--- src/rtl/rx_symbol_aligner.sv ---
// Word aligner between the deserializer and the PCS: finds K28.5 at any of the ten bit
// offsets, acquires symbol lock after repeated same-offset commas, and emits realigned symbols.
module rx_symbol_aligner #(
  parameter int unsigned LOCK_CNT   = 3,
  parameter int unsigned UNLOCK_CNT = 4
) (
  input  logic       CLK,
  input  logic       Rst,
  input  logic [9:0] Data_in,
  input  logic       Data_valid,
  output logic [9:0] Data_out,
  output logic       Data_out_valid,
  output logic       Symbol_lock,
  output logic       Comma_det,
  output logic [3:0] Align_offset
);

  localparam logic [9:0] CommaNeg = 10'h0FA;
  localparam logic [9:0] CommaPos = 10'h305;
  localparam logic [2:0] LockTh   = 3'(LOCK_CNT);
  localparam logic [2:0] UnlockTh = 3'(UNLOCK_CNT);

  typedef enum logic [1:0] {StUnlocked, StCheck, StLocked} state_e;

  state_e      state_q, state_d;
  logic [2:0]  cnt_q, cnt_d;
  logic [3:0]  off_q, off_d;
  logic [9:0]  prev_q;
  logic        prev_ok_q;
  logic [9:0]  data_out_q;
  logic        data_out_valid_q;
  logic        symbol_lock_q;
  logic        comma_det_q;

  logic [19:0] window;
  logic [9:0]  cand [10];
  logic [9:0]  hits;
  logic        hit_any;
  logic        hit_cur;
  logic [3:0]  hit_k;
  logic [2:0]  cnt_inc;
  logic [9:0]  cand_next;
  logic        out_valid_d;

  // window[19] is the earliest bit; offset k selects window[19-k -: 10]
  assign window = {prev_q, Data_in};

  always_comb begin
    for (int k = 0; k < 10; k++) begin
      cand[k] = 10'(window >> (10 - k));
      hits[k] = prev_ok_q && ((cand[k] == CommaNeg) || (cand[k] == CommaPos));
    end
  end

  // Scan downwards so the lowest matching offset wins
  always_comb begin
    hit_k = 4'd0;
    for (int k = 9; k >= 0; k--) begin
      if (hits[k]) hit_k = 4'(k);
    end
  end

  assign hit_any = |hits;
  assign hit_cur = hits[off_q];
  assign cnt_inc = cnt_q + 3'd1;

  always_comb begin
    state_d = state_q;
    cnt_d   = cnt_q;
    off_d   = off_q;
    if (Data_valid) begin
      unique case (state_q)
        StUnlocked: begin
          if (hit_any) begin
            off_d = hit_k;
            if (LOCK_CNT == 1) begin
              state_d = StLocked;
              cnt_d   = 3'd0;
            end else begin
              state_d = StCheck;
              cnt_d   = 3'd1;
            end
          end
        end
        StCheck: begin
          if (hit_cur) begin
            if (cnt_inc == LockTh) begin
              state_d = StLocked;
              cnt_d   = 3'd0;
            end else begin
              cnt_d = cnt_inc;
            end
          end else if (hit_any) begin
            off_d = hit_k;
            cnt_d = 3'd1;
          end
        end
        StLocked: begin
          // An aligned comma forgives any misaligned ones seen so far
          if (hit_cur) begin
            cnt_d = 3'd0;
          end else if (hit_any) begin
            if (cnt_inc == UnlockTh) begin
              state_d = StUnlocked;
              cnt_d   = 3'd0;
            end else begin
              cnt_d = cnt_inc;
            end
          end
        end
        default: state_d = StUnlocked;
      endcase
    end
  end

  assign cand_next   = cand[off_d];
  assign out_valid_d = Data_valid && (state_d == StLocked);

  always_ff @(posedge CLK) begin
    if (Rst) begin
      state_q          <= StUnlocked;
      cnt_q            <= 3'd0;
      off_q            <= 4'd0;
      prev_q           <= 10'd0;
      prev_ok_q        <= 1'b0;
      data_out_q       <= 10'd0;
      data_out_valid_q <= 1'b0;
      symbol_lock_q    <= 1'b0;
      comma_det_q      <= 1'b0;
    end else begin
      state_q          <= state_d;
      cnt_q            <= cnt_d;
      off_q            <= off_d;
      symbol_lock_q    <= (state_d == StLocked);
      data_out_valid_q <= out_valid_d;
      comma_det_q      <= out_valid_d && ((cand_next == CommaNeg) || (cand_next == CommaPos));
      if (Data_valid) begin
        prev_q     <= Data_in;
        prev_ok_q  <= 1'b1;
        data_out_q <= cand_next;
      end
    end
  end

  assign Data_out       = data_out_q;
  assign Data_out_valid = data_out_valid_q;
  assign Symbol_lock    = symbol_lock_q;
  assign Comma_det      = comma_det_q;
  assign Align_offset   = off_q;

endmodule
--- config.mk ---
export PLATFORM = ihp-sg13g2
export DESIGN_NAME = rx_symbol_aligner
export DESIGN_NICKNAME = d
export VERILOG_FILES = /design/src/rtl/rx_symbol_aligner.sv
export SDC_FILE = /design/constraint.sdc
export NUM_CORES = 1
export LEC_CHECK = 0
export BUFFER_PORTS_ARGS = -buffer_cell sg13g2_buf_2
export CORE_UTILIZATION = 42
export DETAILED_ROUTE_END_ITERATION = 6
export PLACE_DENSITY = 0.65
export REMOVE_ABC_BUFFERS = 1
export SYNTH_ARGS = -nofsm -noshare
export SYNTH_HDL_FRONTEND = slang
export SYNTH_SLANG_ARGS = --single-unit
--- constraint.sdc ---
create_clock -name CLK -period 5.32 [get_ports CLK]
set_input_delay 1.33 -clock CLK [delete_from_list [all_inputs] [get_ports CLK]]
set_output_delay 1.33 -clock CLK [all_outputs]
set_load 0.005 [all_outputs]
==> Word level (Yosys, flattened, before mapping) <==
Index checks and enable logic that the tools add are counted.
W data, S select, Z words.
{ "totals": {"register_bits": 33, "in_bits": 13, "out_inout_bits": 17} }
{ "classes": {"add_sub_neg": 1, "magnitude_cmp": 2, "eq_ne": 28, "mux": 34, "bitwise": 1, "reduce_logical": 27} }
{ "op_table": {"columns": ["op", "count"], "rows": [
  ["$eq A10 B10 Y1 const B", 11],
  ["$eq A10 B8 Y1 const B", 11],
  ["$mux W4", 13],
  ["$bmux W10 S4", 1],
  ["$mux W10", 2],
  ["$mux W3", 6],
  ["$mux W2", 7],
  ["$logic_and A1 B1 Y1", 12],
  ["$logic_or A1 B1 Y1", 11],
  ["$reduce_or A10 Y1", 1],
  ["$pmux W3 S3", 1],
  ["$pmux W4 S2", 1],
  ["$pmux W2 S3", 1],
  ["$ge A5 B5 Y1 const B", 1],
  ["$lt A4 B5 Y1 const B", 1],
  ["$not A4 Y5", 1],
  ["$bmux W1 S4", 1],
  ["$eq A2 B2 Y1 const B", 2],
  ["$add A3 B1 Y3 const B", 1],
  ["$eq A3 B2 Y1 const B", 1],
  ["$eq A3 B3 Y1 const B", 1],
  ["$ne A3 B3 Y1 const B", 1],
  ["$reduce_and A3 Y1", 1],
  ["$reduce_bool A3 Y1", 1],
  ["3 further kinds", 3]
]} }

==> Longest topological paths before layout <==
Gate-level depths: netlist of run 1.
{ "depth": {"word_depth": 24, "mapped_depth": 18} }

==> Worst setup path before layout of run 1 <==
No wires, ideal clock.
{ "synth_path": {"path_kind": "in2reg", "startpoint": "input Data_in[6]", "endpoint": "register comma_det_q (netlist: Comma_det)", "setup_time_ps": 130, "arrival_ps": 3158, "t_required_ps": 5190, "setup_slack_ps": 2033, "stages": 17, "path_cell_list": "buf_16 nand2b_2 nor4_2 a22oi_1 nand3_1 or2_1 buf_2 a221oi_1 o21ai_1 buf_8 nand2_2 buf_8 mux4_1 a221oi_1 nand3b_1 or4_1 o21ai_1"} }
{ "synth_between": {"elab_chain_len": 24} }
{ "synth_lines": {"columns": ["item", "line_no", "text"], "rows": [
  ["start: declaration", "9", "input logic [9:0] Data_in,"],
  ["$eq A10 B8 Y1 / $eq A10 B10 Y1 (equally long branches)", "51", "hits[k] = prev_ok_q && ((cand[k] == CommaNeg) || (cand[k] == CommaPos));"],
  ["$logic_or A1 B1 Y1", "51", null],
  ["$logic_and A1 B1 Y1", "51", null],
  ["$mux W4 (10 in series)", "59", "if (hits[k]) hit_k = 4'(k);"],
  ["$mux W4", "74, 93", null],
  ["$mux W4", "86", "if (hit_cur) begin"],
  ["$pmux W4 S2", "72", "unique case (state_q)"],
  ["$mux W4", "71", "if (Data_valid) begin"],
  ["$not A4 Y5 (not written as such)", "116", "assign cand_next = cand[off_d];"],
  ["$bmux W10 S4", "116", null],
  ["$mux W10 (not written as such) (2 in series)", "116", null],
  ["$eq A10 B8 Y1 / $eq A10 B10 Y1 (equally long branches)", "136", "comma_det_q <= out_valid_d && ((cand_next == CommaNeg) || (cand_next == CommaPos));"],
  ["$logic_or A1 B1 Y1", "136", null],
  ["$logic_and A1 B1 Y1 *", "136", null],
  ["end signal: assignment", "136", null],
  ["end: declaration", "33", "logic comma_det_q;"]
]} }
Mark *: on every way between the ends. The rest lies on a longest branch, timed or not. The select of a mux whose other input is x is not followed.
A chain may end at the register's enable or synchronous reset.

==> Worst setup path after layout of run 1 <==
{ "layout_path": {"startpoint": "input Data_in[7]", "endpoint": "register comma_det_q (netlist: Comma_det)"} }
The elaborated chain is that of the path after synthesis.

==> run_results.csv, run 1 <==
group,metric,value,unit
clock_network,hold_buffers,0,
grt,grt_pass1_vias,3525,
yosys,yosysMostFrequentCell,"a21oi_1",
critical_path,crit_chain,"buf_2, buf_1, nand2_1, nor4_2, a22oi_1, nand3_1, nor3_2, a221oi_1, buf_1, mux2_1, mux2_1, a221oi_1, nand2b_1, or4_1, o21ai_1",
critical_path,timing.rr.start,"prev_q[3]$_SDFFE_PP0P_",
layout,layout.cells.non_filler,531,
timing,clock-skew-final,0.00504,ns
yosys,synth_area,0.00625,mm²
drt,vias,3646,
timing,hold_viol_final,0,
timing,rsz0062_at_grt,"no",
floorplan,die_x,157,µm
worst_hold_path,hold_path_startpoint,"Data_out[3]$_SDFFE_PP0P_",
grt,track_usage,0.0775,
yosys,synth_top_area_frac,0.259,
drt,metal2_length,6.55,mm
worst_hold_path,holdPathStages,2,
status,status,"finished, final reports clean",
yosys,netlist_top_cells_count,"a21oi_1 (51), nand2_1 (47), nor2_1 (37)",
yosys,synth_cell_types,37,
clock_network,clk_latency,0.23,ns
drt,metal4WireLength,1.04,mm
critical_path,reg2reg_slack,2.19,ns
drt,viasPerCell,6.87,
clock_network,cts_tree,"built",
timing,fin_setup_tns,0,ns
grt,grt_pass1_wl,22.0,mm
layout,final_nets,539,
worst_hold_path,hold_class,"flip-flop to flip-flop",
flow_run,maxCapViolCount,0,
timing,finalSetupViolations,0,
timing,drv_slew,0,
timing,fmax,0.250,GHz
yosys,syn_inst,464,
drt,drc,0,
clock_network,post_cts_resized,0,
drt,wl_metal3,6.13,mm
clock_network,clkSlewWorstSetupHoldPaths,0.04,ns
placement,dpl.hpwl,10.9,mm
grt,grt_remaining_overflow,0,
floorplan,taps,0,
yosys,yosys_most_used_dff,"dfrbpq_1",
drt,drt_iter0_markers,373,
clock_network,cts_setup_buffers,0,
grt,grt_max_degree,9,
clock_network,cts_max_path_buffers,2,
floorplan,core_area,0.0142,mm²
clock_network,root_buffer,"buf_4",
critical_path,critPathKind,"primary input to flip-flop",
worst_hold_path,worstHoldEndpoint,"Data_out[3]$_SDFFE_PP0P_",
critical_path,max_stage_delay,0.53,ns
layout,fill_cells,929,
critical_path,startpoint_type,"primary input",
drt,wirelength,13.7,mm
timing,setup_slack,1.32,ns
placement,gp_congestion,0.560,
layout,drive_gt1_frac,0.117,
drt,ant_nets,0,
drt,wl_per_cell,25.9,µm
grt,antenna_found_initial,0,
layout,multi_input_area,0.00382,mm²
floorplan,die-area,0.0246,mm²
critical_path,r2r_cells,14,
timing,tightest_slew,0.609,ns
layout,area_growth,3.54,%
yosys,postSynthAreaPerCell,13.5,µm²
timing,hold_ws,0.317,ns
timing,drv_fanout,0,
critical_path,rr_endpoint,"Comma_det$_SDFF_PP0_",
timing,layout_min_cycle_time,4.00,ns
yosys,ys_seq_area_frac,0.259,
layout,seqCellArea,0.00162,mm²
timing,finalCritPeriodShare,0.751,
critical_path,worst-endpoint-required,5.41,ns
yosys,ys_warn_count,1,
layout,antenna_cells,0,
pwr,cellLeakagePower,498,nW
placement,preCtsSetupSlack,1.18,ns
floorplan,io_pins,30,
clock_network,htreeDepth,3,
floorplan,fp-row-count,31,
critical_path,endpoint_kind,"flip-flop",
floorplan,start_util,0.439,
yosys,synth_area_leaders,"dfrbpq_1 (26%), a21oi_1 (7.4%), nand2_1 (5.5%)",
timing,relSlewSlack,0.757,
floorplan,die-height,157,µm
critical_path,crit_path_max_fanout,8,
drt,firstDrtPassIters,4,
critical_path,crit_slowest_cell,"a221oi_1",
layout,final_util,0.455,
pwr,powerDensity,85.9,mW/mm²
clock_network,numCtsBuffers,9,
critical_path,crit_arrival,4.09,ns
placement,io_buffers,29,
yosys,synth-seq-cells,33,
yosys,synth_top_cell_by_area,"dfrbpq_1",
pwr,vdd_drop_max,1060,µV
placement,dp_cells,515,
clock_network,clkSinkCount,33,
==> how the worst max path moves through the flow <==
| stage | startpoint | cells after the start | slack [ns] | endpoint |
|---|---|---|---|---|
| detailed placement | Data_in[7] | 15 | 1.18 | Comma_det$_SDFF_PP0_ |
| floorplan | Data_in[4] | 13 | 1.28 | Comma_det$_SDFF_PP0_ |
| global placement | Data_in[7] | 15 | 1.22 | Comma_det$_SDFF_PP0_ |
| CTS | Data_in[7] | 16 | 1.40 | Comma_det$_SDFF_PP0_ |
| global route | Data_in[7] | 15 | 1.04 | Comma_det$_SDFF_PP0_ |
| finish | Data_in[7] | 15 | 1.32 | Comma_det$_SDFF_PP0_ |
==> report_power, final <==
| part | switching (mW) | internal [mW] |
|---|---|---|
| registers | 0.00651 | 0.346 |
| clock network | 0.0666 | 0.0659 |
| logic | 0.0436 | 0.0264 |
==> cells in the final DEF (no fill, tap or decap), types with 13 or more instances in the layout <==
| cell type | count |
|---|---|
| nand2b_1 | 18 |
| buf_2 | 29 |
| tiehi | 33 |
| a21oi_1 | 51 |
| nand2_1 | 47 |
| nor3_1 | 31 |
| inv_1 | 24 |
| nor2_1 | 37 |
| a221oi_1 | 19 |
| nand3_1 | 20 |
| buf_1 | 36 |
| dfrbpq_1 | 33 |
| o21ai_1 | 26 |
| nor2b_1 | 13 |
==> layer usage <==
layer | track usage | vias to the layer above | part of all wire
Metal3 | 0.121 | 183 | 0.45
Metal5 | 0 | - | 0.00029
Metal2 | 0.193 | 1681 | 0.48
Metal1 | - | 1780 | -
Metal4 | 0.00371 | 2 | 0.076
==> state kept, by name, indices dropped and copies added (netlist names) <==
| name | count |
|---|---|
| cnt_q | 3 |
| Data_out | 10 |
| Align_offset | 4 |
| Data_out_valid | 1 |
| prev_q | 10 |
| state_q | 2 |
| prev_ok_q | 1 |
| Symbol_lock | 1 |
| Comma_det | 1 |
==> logic make-up after synthesis <==
logic type	synth area share
AOI/OAI and AO/OA	0.185
buffers and inverters	0.130
DFF	0.259
muxes	0.0653
other	0.00116
and+or+nand+nor	0.360
==> cell type report <==
cell class / instances / share of cell area
timing repair buffer: 65 / 0.0810
inverter: 19 / 0.0165
multi-input combinational: 365 / 0.590
sequential: 33 / 0.250
clock buffer: 9 / 0.0202
clock inverter: 7 / 0.00589
tie: 33 / 0.0370
==> worst max-delay path: cells and delay by family <==
kind	cells	cell delay, ns
compound gates	4	0.99
simple gates	6	0.83
buf+inv	3	0.58
mux	2	0.35
==> per-stage QoR <==
step	area, µm²	total power [mW]
global route	6470	0.579
floorplan	5780	0.394
global placement	6300	0.425
finish	6470	0.556
detailed placement	6300	0.426
CTS	6470	0.559
(Power assumes the default switching activity.)
==> run 2: changes to the inputs <==
--- a/config.mk
+++ b/config.mk
@@ -8,7 +8,7 @@
 export BUFFER_PORTS_ARGS = -buffer_cell sg13g2_buf_2
 export CORE_UTILIZATION = 42
 export DETAILED_ROUTE_END_ITERATION = 6
-export PLACE_DENSITY = 0.65
+export PLACE_DENSITY = 0.67
 export REMOVE_ABC_BUFFERS = 1
 export SYNTH_ARGS = -nofsm -noshare
 export SYNTH_HDL_FRONTEND = slang
==> constraint.sdc (replaced) <==
create_clock -name CLK -period 3.4 [get_ports CLK]
set_input_delay 0.85 -clock CLK [delete_from_list [all_inputs] [get_ports CLK]]
set_output_delay 0.85 -clock CLK [all_outputs]
set_load 0.005 [all_outputs]
==> run_results.csv, run 2 (synthesis gave the netlist of run 1 again) <==
group,metric,value,unit
worst_hold_path,hold_path_startpoint,"Data_out[2]$_SDFFE_PP0P_",
layout,area_growth,5.17,%
grt,antenna_found_initial,0,
critical_path,startpoint_type,"primary input",
placement,dp_cells,526,
critical_path,crit_path_max_fanout,8,
clock_network,post_cts_resized,0,
pwr,cellLeakagePower,496,nW
clock_network,cts_max_path_buffers,2,
timing,layout_min_cycle_time,3.11,ns
grt,grt_remaining_overflow,0,
critical_path,max_stage_delay,0.27,ns
clock_network,htreeDepth,3,
layout,final_common_cell,"a21oi_1",
placement,dpl.hpwl,11.3,mm
timing,clock-skew-final,0.00308,ns
floorplan,taps,0,
critical_path,crit_top_cell,"o21ai_1",
layout,final_nets,550,
timing,tightest_slew,0.363,ns
placement,io_buffers,29,
clock_network,cts_tree,"built",
layout,final_util,0.462,
clock_network,root_buffer,"buf_4",
clock_network,cts_setup_buffers,0,
clock_network,clkSinkCount,33,
timing,setup_slack,0.294,ns
placement,gp_congestion,0.525,
floorplan,die-area,0.0246,mm²
flow_run,maxCapViolCount,0,
pwr,vdd_drop_max,2490,µV
critical_path,endpoint_kind,"flip-flop",
critical_path,crit_chain,"buf_2, nand2b_2, nor4_1, a21oi_1, nor3_2, nor2_1, a21o_1, o21ai_1, buf_1, buf_1, a22oi_1, o21ai_1, nand3b_1, nand2b_1, or4_1, o21ai_1",
layout,final_cell_mix,"a21oi_1 (51), nand2_1 (47), buf_1 (43)",
grt,grt_max_degree,9,
clock_network,clk_latency,0.23,ns
drt,viasPerCell,6.81,
pwr,powerDensity,133,mW/mm²
critical_path,timing.rr.start,"prev_q[4]$_SDFFE_PP0P_",
floorplan,core_area,0.0142,mm²
timing,finalCritPeriodShare,0.913,
status,status,"finished, final reports clean",
drt,wirelength,14.1,mm
grt,grt_pass1_vias,3615,
critical_path,critPathKind,"primary input to flip-flop",
drt,wl_per_cell,25.9,µm
drt,firstDrtPassIters,5,
timing,finalSetupViolations,0,
clock_network,numCtsBuffers,9,
timing,relSlewSlack,0.855,
clock_network,hold_buffers,0,
floorplan,io_pins,30,
layout,antenna_cells,0,
drt,ant_nets,0,
drt,drc,0,
floorplan,start_util,0.439,
drt,drt_iter0_markers,415,
critical_path,crit_arrival,3.21,ns
timing,drv_fanout,0,
floorplan,die-height,157,µm
critical_path,worst-endpoint-required,3.50,ns
clock_network,clkSlewWorstSetupHoldPaths,0.04,ns
placement,preCtsSetupSlack,0.136,ns
worst_hold_path,hold_class,"flip-flop to flip-flop",
critical_path,cp-startpoint,"Data_in[6]",
layout,drive_gt1_frac,0.122,
grt,track_usage,0.0805,
floorplan,fp-row-count,31,
critical_path,crit_slowest_cell,"nor4_1",
timing,hold_viol_final,0,
placement,dpl_cell_area,0.00640,mm²
critical_path,crit_family,"simple AND/OR/NAND/NOR gates",
floorplan,die_x,157,µm
critical_path,cp_num_buf_inv,3,
drt,vias,3692,
grt,grt_pass1_wl,22.9,mm
timing,drv_slew,0,
layout,layout.cells.non_filler,542,
timing,rsz0062_at_grt,"no",
timing,fmax,0.322,GHz
pwr,power,0.873,mW
layout,final_area,0.00657,mm²
-- run 2: worst reg2reg max path: cells and delay by family, from the launching register on --
| family | cells | stage delay (ns) |
|---|---|---|
| compound gates | 4 | 0.64 |
| mux | 1 | 0.22 |
| buf+inv | 3 | 0.48 |
| simple gates | 7 | 1.11 |
| flops | 1 | 0.25 |
-- run 2: report_power, final --
group | internal (mW) | switching (mW)
Sequential | 0.542 | 0.00999
Combinational | 0.0423 | 0.0697
Clock | 0.103 | 0.106
Total | 0.687 | 0.185
-- run 2: path summary, 6_finish.rpt --
| check | end | slack [ns] | cells past startpoint |
|---|---|---|---|
| hold / removal | Data_out[2]$_SDFFE_PP0P_ | 0.30 | 2 |
| setup / recovery | Comma_det$_SDFF_PP0_ | 0.29 | 16 |
| hold reg to reg | Data_out[2]$_SDFFE_PP0P_ | 0.30 | 2 |
| setup reg to reg | Comma_det$_SDFF_PP0_ | 0.56 | 15 |
-- run 2: metrics by stage --
stage / setup TNS, ns / hold WS, ns
2_1_floorplan: -0.157 / 0.285
3_3_place_gp: 0 / 0.299
3_5_place_dp: 0 / 0.296
4_1_cts: 0 / 0.308
5_1_grt: 0 / 0.333
6_report: 0 / 0.304
-- run 2: layout make-up --
| cell class | count | area (µm²) |
|---|---|---|
| multi-input combinational | 365 | 3820 |
| clock inverter | 7 | 38.1 |
| clock buffer | 9 | 131 |
| timing repair buffer | 76 | 626 |
| sequential | 33 | 1620 |
| inverter | 19 | 107 |
| tie | 33 | 240 |
| fill | 911 | 7660 |
-- run 2: per-layer routing --
layer	vias up	GRT usage	wire length, µm
Metal2	1677	0.204	6870
Metal5	-	0	7
Metal4	4	0.00223	980
Metal3	204	0.125	6190
Metal1	1807	-	-
==> run 3: changes to the inputs <==
--- a/config.mk
+++ b/config.mk
@@ -6,9 +6,10 @@
 export NUM_CORES = 1
 export LEC_CHECK = 0
 export BUFFER_PORTS_ARGS = -buffer_cell sg13g2_buf_2
-export CORE_UTILIZATION = 42
+export CORE_UTILIZATION = 35
+export CTS_CLUSTER_DIAMETER = 50
 export DETAILED_ROUTE_END_ITERATION = 6
-export PLACE_DENSITY = 0.67
+export PLACE_DENSITY = 0.59
 export REMOVE_ABC_BUFFERS = 1
 export SYNTH_ARGS = -nofsm -noshare
 export SYNTH_HDL_FRONTEND = slang
==> run_results.csv, run 3 (synthesis gave the netlist of run 1 again) <==
group,metric,value,unit
placement,io_buffers,29,
clock_network,clkSinkCount,33,
layout,multi_input_area,0.00382,mm²
timing,drv_fanout,0,
critical_path,critPathKind,"primary input to flip-flop",
worst_hold_path,hold_class,"flip-flop to flip-flop",
timing,finalSetupViolations,0,
placement,gp_congestion,0.524,
critical_path,crit_arrival,3.17,ns
grt,grt_pass1_wl,23.2,mm
pwr,vdd_drop_max,2730,µV
grt,antenna_found_initial,0,
floorplan,die-height,169,µm
floorplan,core_area,0.0171,mm²
timing,rsz0062_at_grt,"no",
drt,firstDrtPassIters,4,
clock_network,post_cts_resized,0,
clock_network,htreeDepth,3,
pwr,p_seq_frac,0.625,
clock_network,cts_tree,"built",
critical_path,max_stage_delay,0.22,ns
pwr,p_sw_frac,0.222,
critical_path,worst-path-stages,17,
drt,vias,3651,
clock_network,clk_latency,0.24,ns
timing,finalCritPeriodShare,0.903,
flow_run,maxCapViolCount,0,
layout,antenna_cells,0,
grt,grt_pass1_vias,3667,
critical_path,crit_family,"buffers and inverters",
drt,drc,0,
drt,ant_nets,0,
layout,final_common_cell,"a21oi_1",
timing,drv_slew,0,
critical_path,rr_endpoint,"Comma_det$_SDFF_PP0_",
clock_network,clkSlewWorstSetupHoldPaths,0.04,ns
floorplan,io_pins,30,
timing,fmax,0.326,GHz
timing,hold_viol_final,0,
critical_path,worst-endpoint-required,3.50,ns
timing,relSlewSlack,0.881,
floorplan,die_x,169,µm
critical_path,cp_num_buf_inv,6,
pwr,powerDensity,134,mW/mm²
drt,wl_per_cell,26.8,µm
clock_network,cts_max_path_buffers,2,
layout,area_growth,5.43,%
critical_path,endpoint,"Comma_det$_SDFF_PP0_",
critical_path,crit_top_cell,"buf_1",
timing,layout_min_cycle_time,3.07,ns
pwr,p_int,0.687,mW
grt,grt_max_degree,9,
critical_path,crit_chain,"buf_2, buf_1, inv_1, nor4_2, a22oi_1, nor3_1, nor2_1, a21o_1, o21ai_1, buf_1, buf_1, nand3_1, a21oi_1, a221oi_1, buf_1, or4_1, o21ai_1",
layout,final_cell_mix,"a21oi_1 (51), nand2_1 (47), buf_1 (42)",
drt,viasPerCell,6.72,
clock_network,cts_setup_buffers,0,
critical_path,endpoint_kind,"flip-flop",
clock_network,numCtsBuffers,9,
floorplan,fp-row-count,34,
layout,layout.cells.non_filler,543,
pwr,combPwrFrac,0.126,
grt,track_usage,0.0706,
critical_path,timing.rr.start,"prev_q[0]$_SDFFE_PP0P_",
floorplan,taps,0,
pwr,p_sw,0.196,mW
timing,clock-skew-final,0.0174,ns
pwr,power,0.884,mW
floorplan,die-area,0.0284,mm²
layout,final_nets,551,
floorplan,start_util,0.366,
critical_path,crit_slowest_cell,"buf_1",
drt,wirelength,14.6,mm
critical_path,cp-startpoint,"Data_in[9]",
status,status,"finished, final reports clean",
grt,grt_remaining_overflow,0,
layout,drive_gt1_frac,0.125,
clock_network,hold_buffers,0,
clock_network,root_buffer,"buf_4",
placement,dp_cells,527,
pwr,p_clk_frac,0.248,
critical_path,reg2reg_slack,0.62,ns
layout,seqCellArea,0.00162,mm²
critical_path,startpoint_type,"primary input",
timing,tightest_slew,0.297,ns
critical_path,r2r_cells,15,
pwr,cellLeakagePower,667,nW
drt,drt_iter0_markers,356,
layout,fill_cells,1163,
placement,dpl.hpwl,11.4,mm
critical_path,crit_path_max_fanout,8,
==> run 3: routing by layer <==
metal	wire length (µm)	vias up	track usage
Metal1	-	1804	-
Metal3	6710	161	0.113
Metal4	862	3	0.00336
Metal2	6940	1683	0.172
Metal5	46	-	0
==> run 3: power groups by stage <==
stage | sequential, mW | clock, mW | combinational (mW)
after floorplan | 0.558 | 0 | 0.0580
after global placement | 0.559 | 0 | 0.111
after detailed placement | 0.559 | 0 | 0.110
after CTS | 0.552 | 0.226 | 0.111
after global routing | 0.554 | 0.247 | 0.125
final | 0.553 | 0.219 | 0.112
==> run 3: worst reg2reg max path: cells and delay by family (launching register included) <==
family,cells,stage delay (ns)
DFF,1,0.29
buffers and inverters,3,0.55
AOI/OAI and AO/OA,5,0.74
and+or+nand+nor,7,1.05
==> run 3: through the flow <==
| step | hold slack [ns] | setup TNS [ns] | area [µm²] | setup slack, ns | utilization |
|---|---|---|---|---|---|
| global route | 0.345 | 0 | 6590 | 0.163 | 0.386 |
| detailed placement | 0.303 | 0 | 6420 | 0.148 | 0.376 |
| finish | 0.310 | 0 | 6590 | 0.329 | 0.386 |
| CTS | 0.315 | 0 | 6590 | 0.375 | 0.386 |
| global placement | 0.300 | 0 | 6420 | 0.181 | 0.376 |
| floorplan | 0.285 | -0.157 | 5780 | -0.157 | - |
==> run 3: layout make-up <==
class                   count  share of cell area
clock inverters             7             0.00578
inverters                  19              0.0162
multi-input cells         365               0.579
repair buffers             77              0.0975
clock buffers               9              0.0198
flip-flops and latches     33               0.245
tie cells                  33              0.0363
==> run 3: worst min-delay path by stage <==
stage | startpoint | to | slack [ns] | depth (start not counted)
floorplan | cnt_q[2]$_SDFFE_PP0P_ | cnt_q[2]$_SDFFE_PP0P_ | 0.28 | 2
global placement | cnt_q[2]$_SDFFE_PP0P_ | cnt_q[2]$_SDFFE_PP0P_ | 0.30 | 2
detailed placement | Data_out[3]$_SDFFE_PP0P_ | Data_out[3]$_SDFFE_PP0P_ | 0.30 | 2
CTS | Data_out[3]$_SDFFE_PP0P_ | Data_out[3]$_SDFFE_PP0P_ | 0.31 | 2
global route | Data_out[3]$_SDFFE_PP0P_ | Data_out[3]$_SDFFE_PP0P_ | 0.34 | 2
finish | Data_out[3]$_SDFFE_PP0P_ | Data_out[3]$_SDFFE_PP0P_ | 0.31 | 2
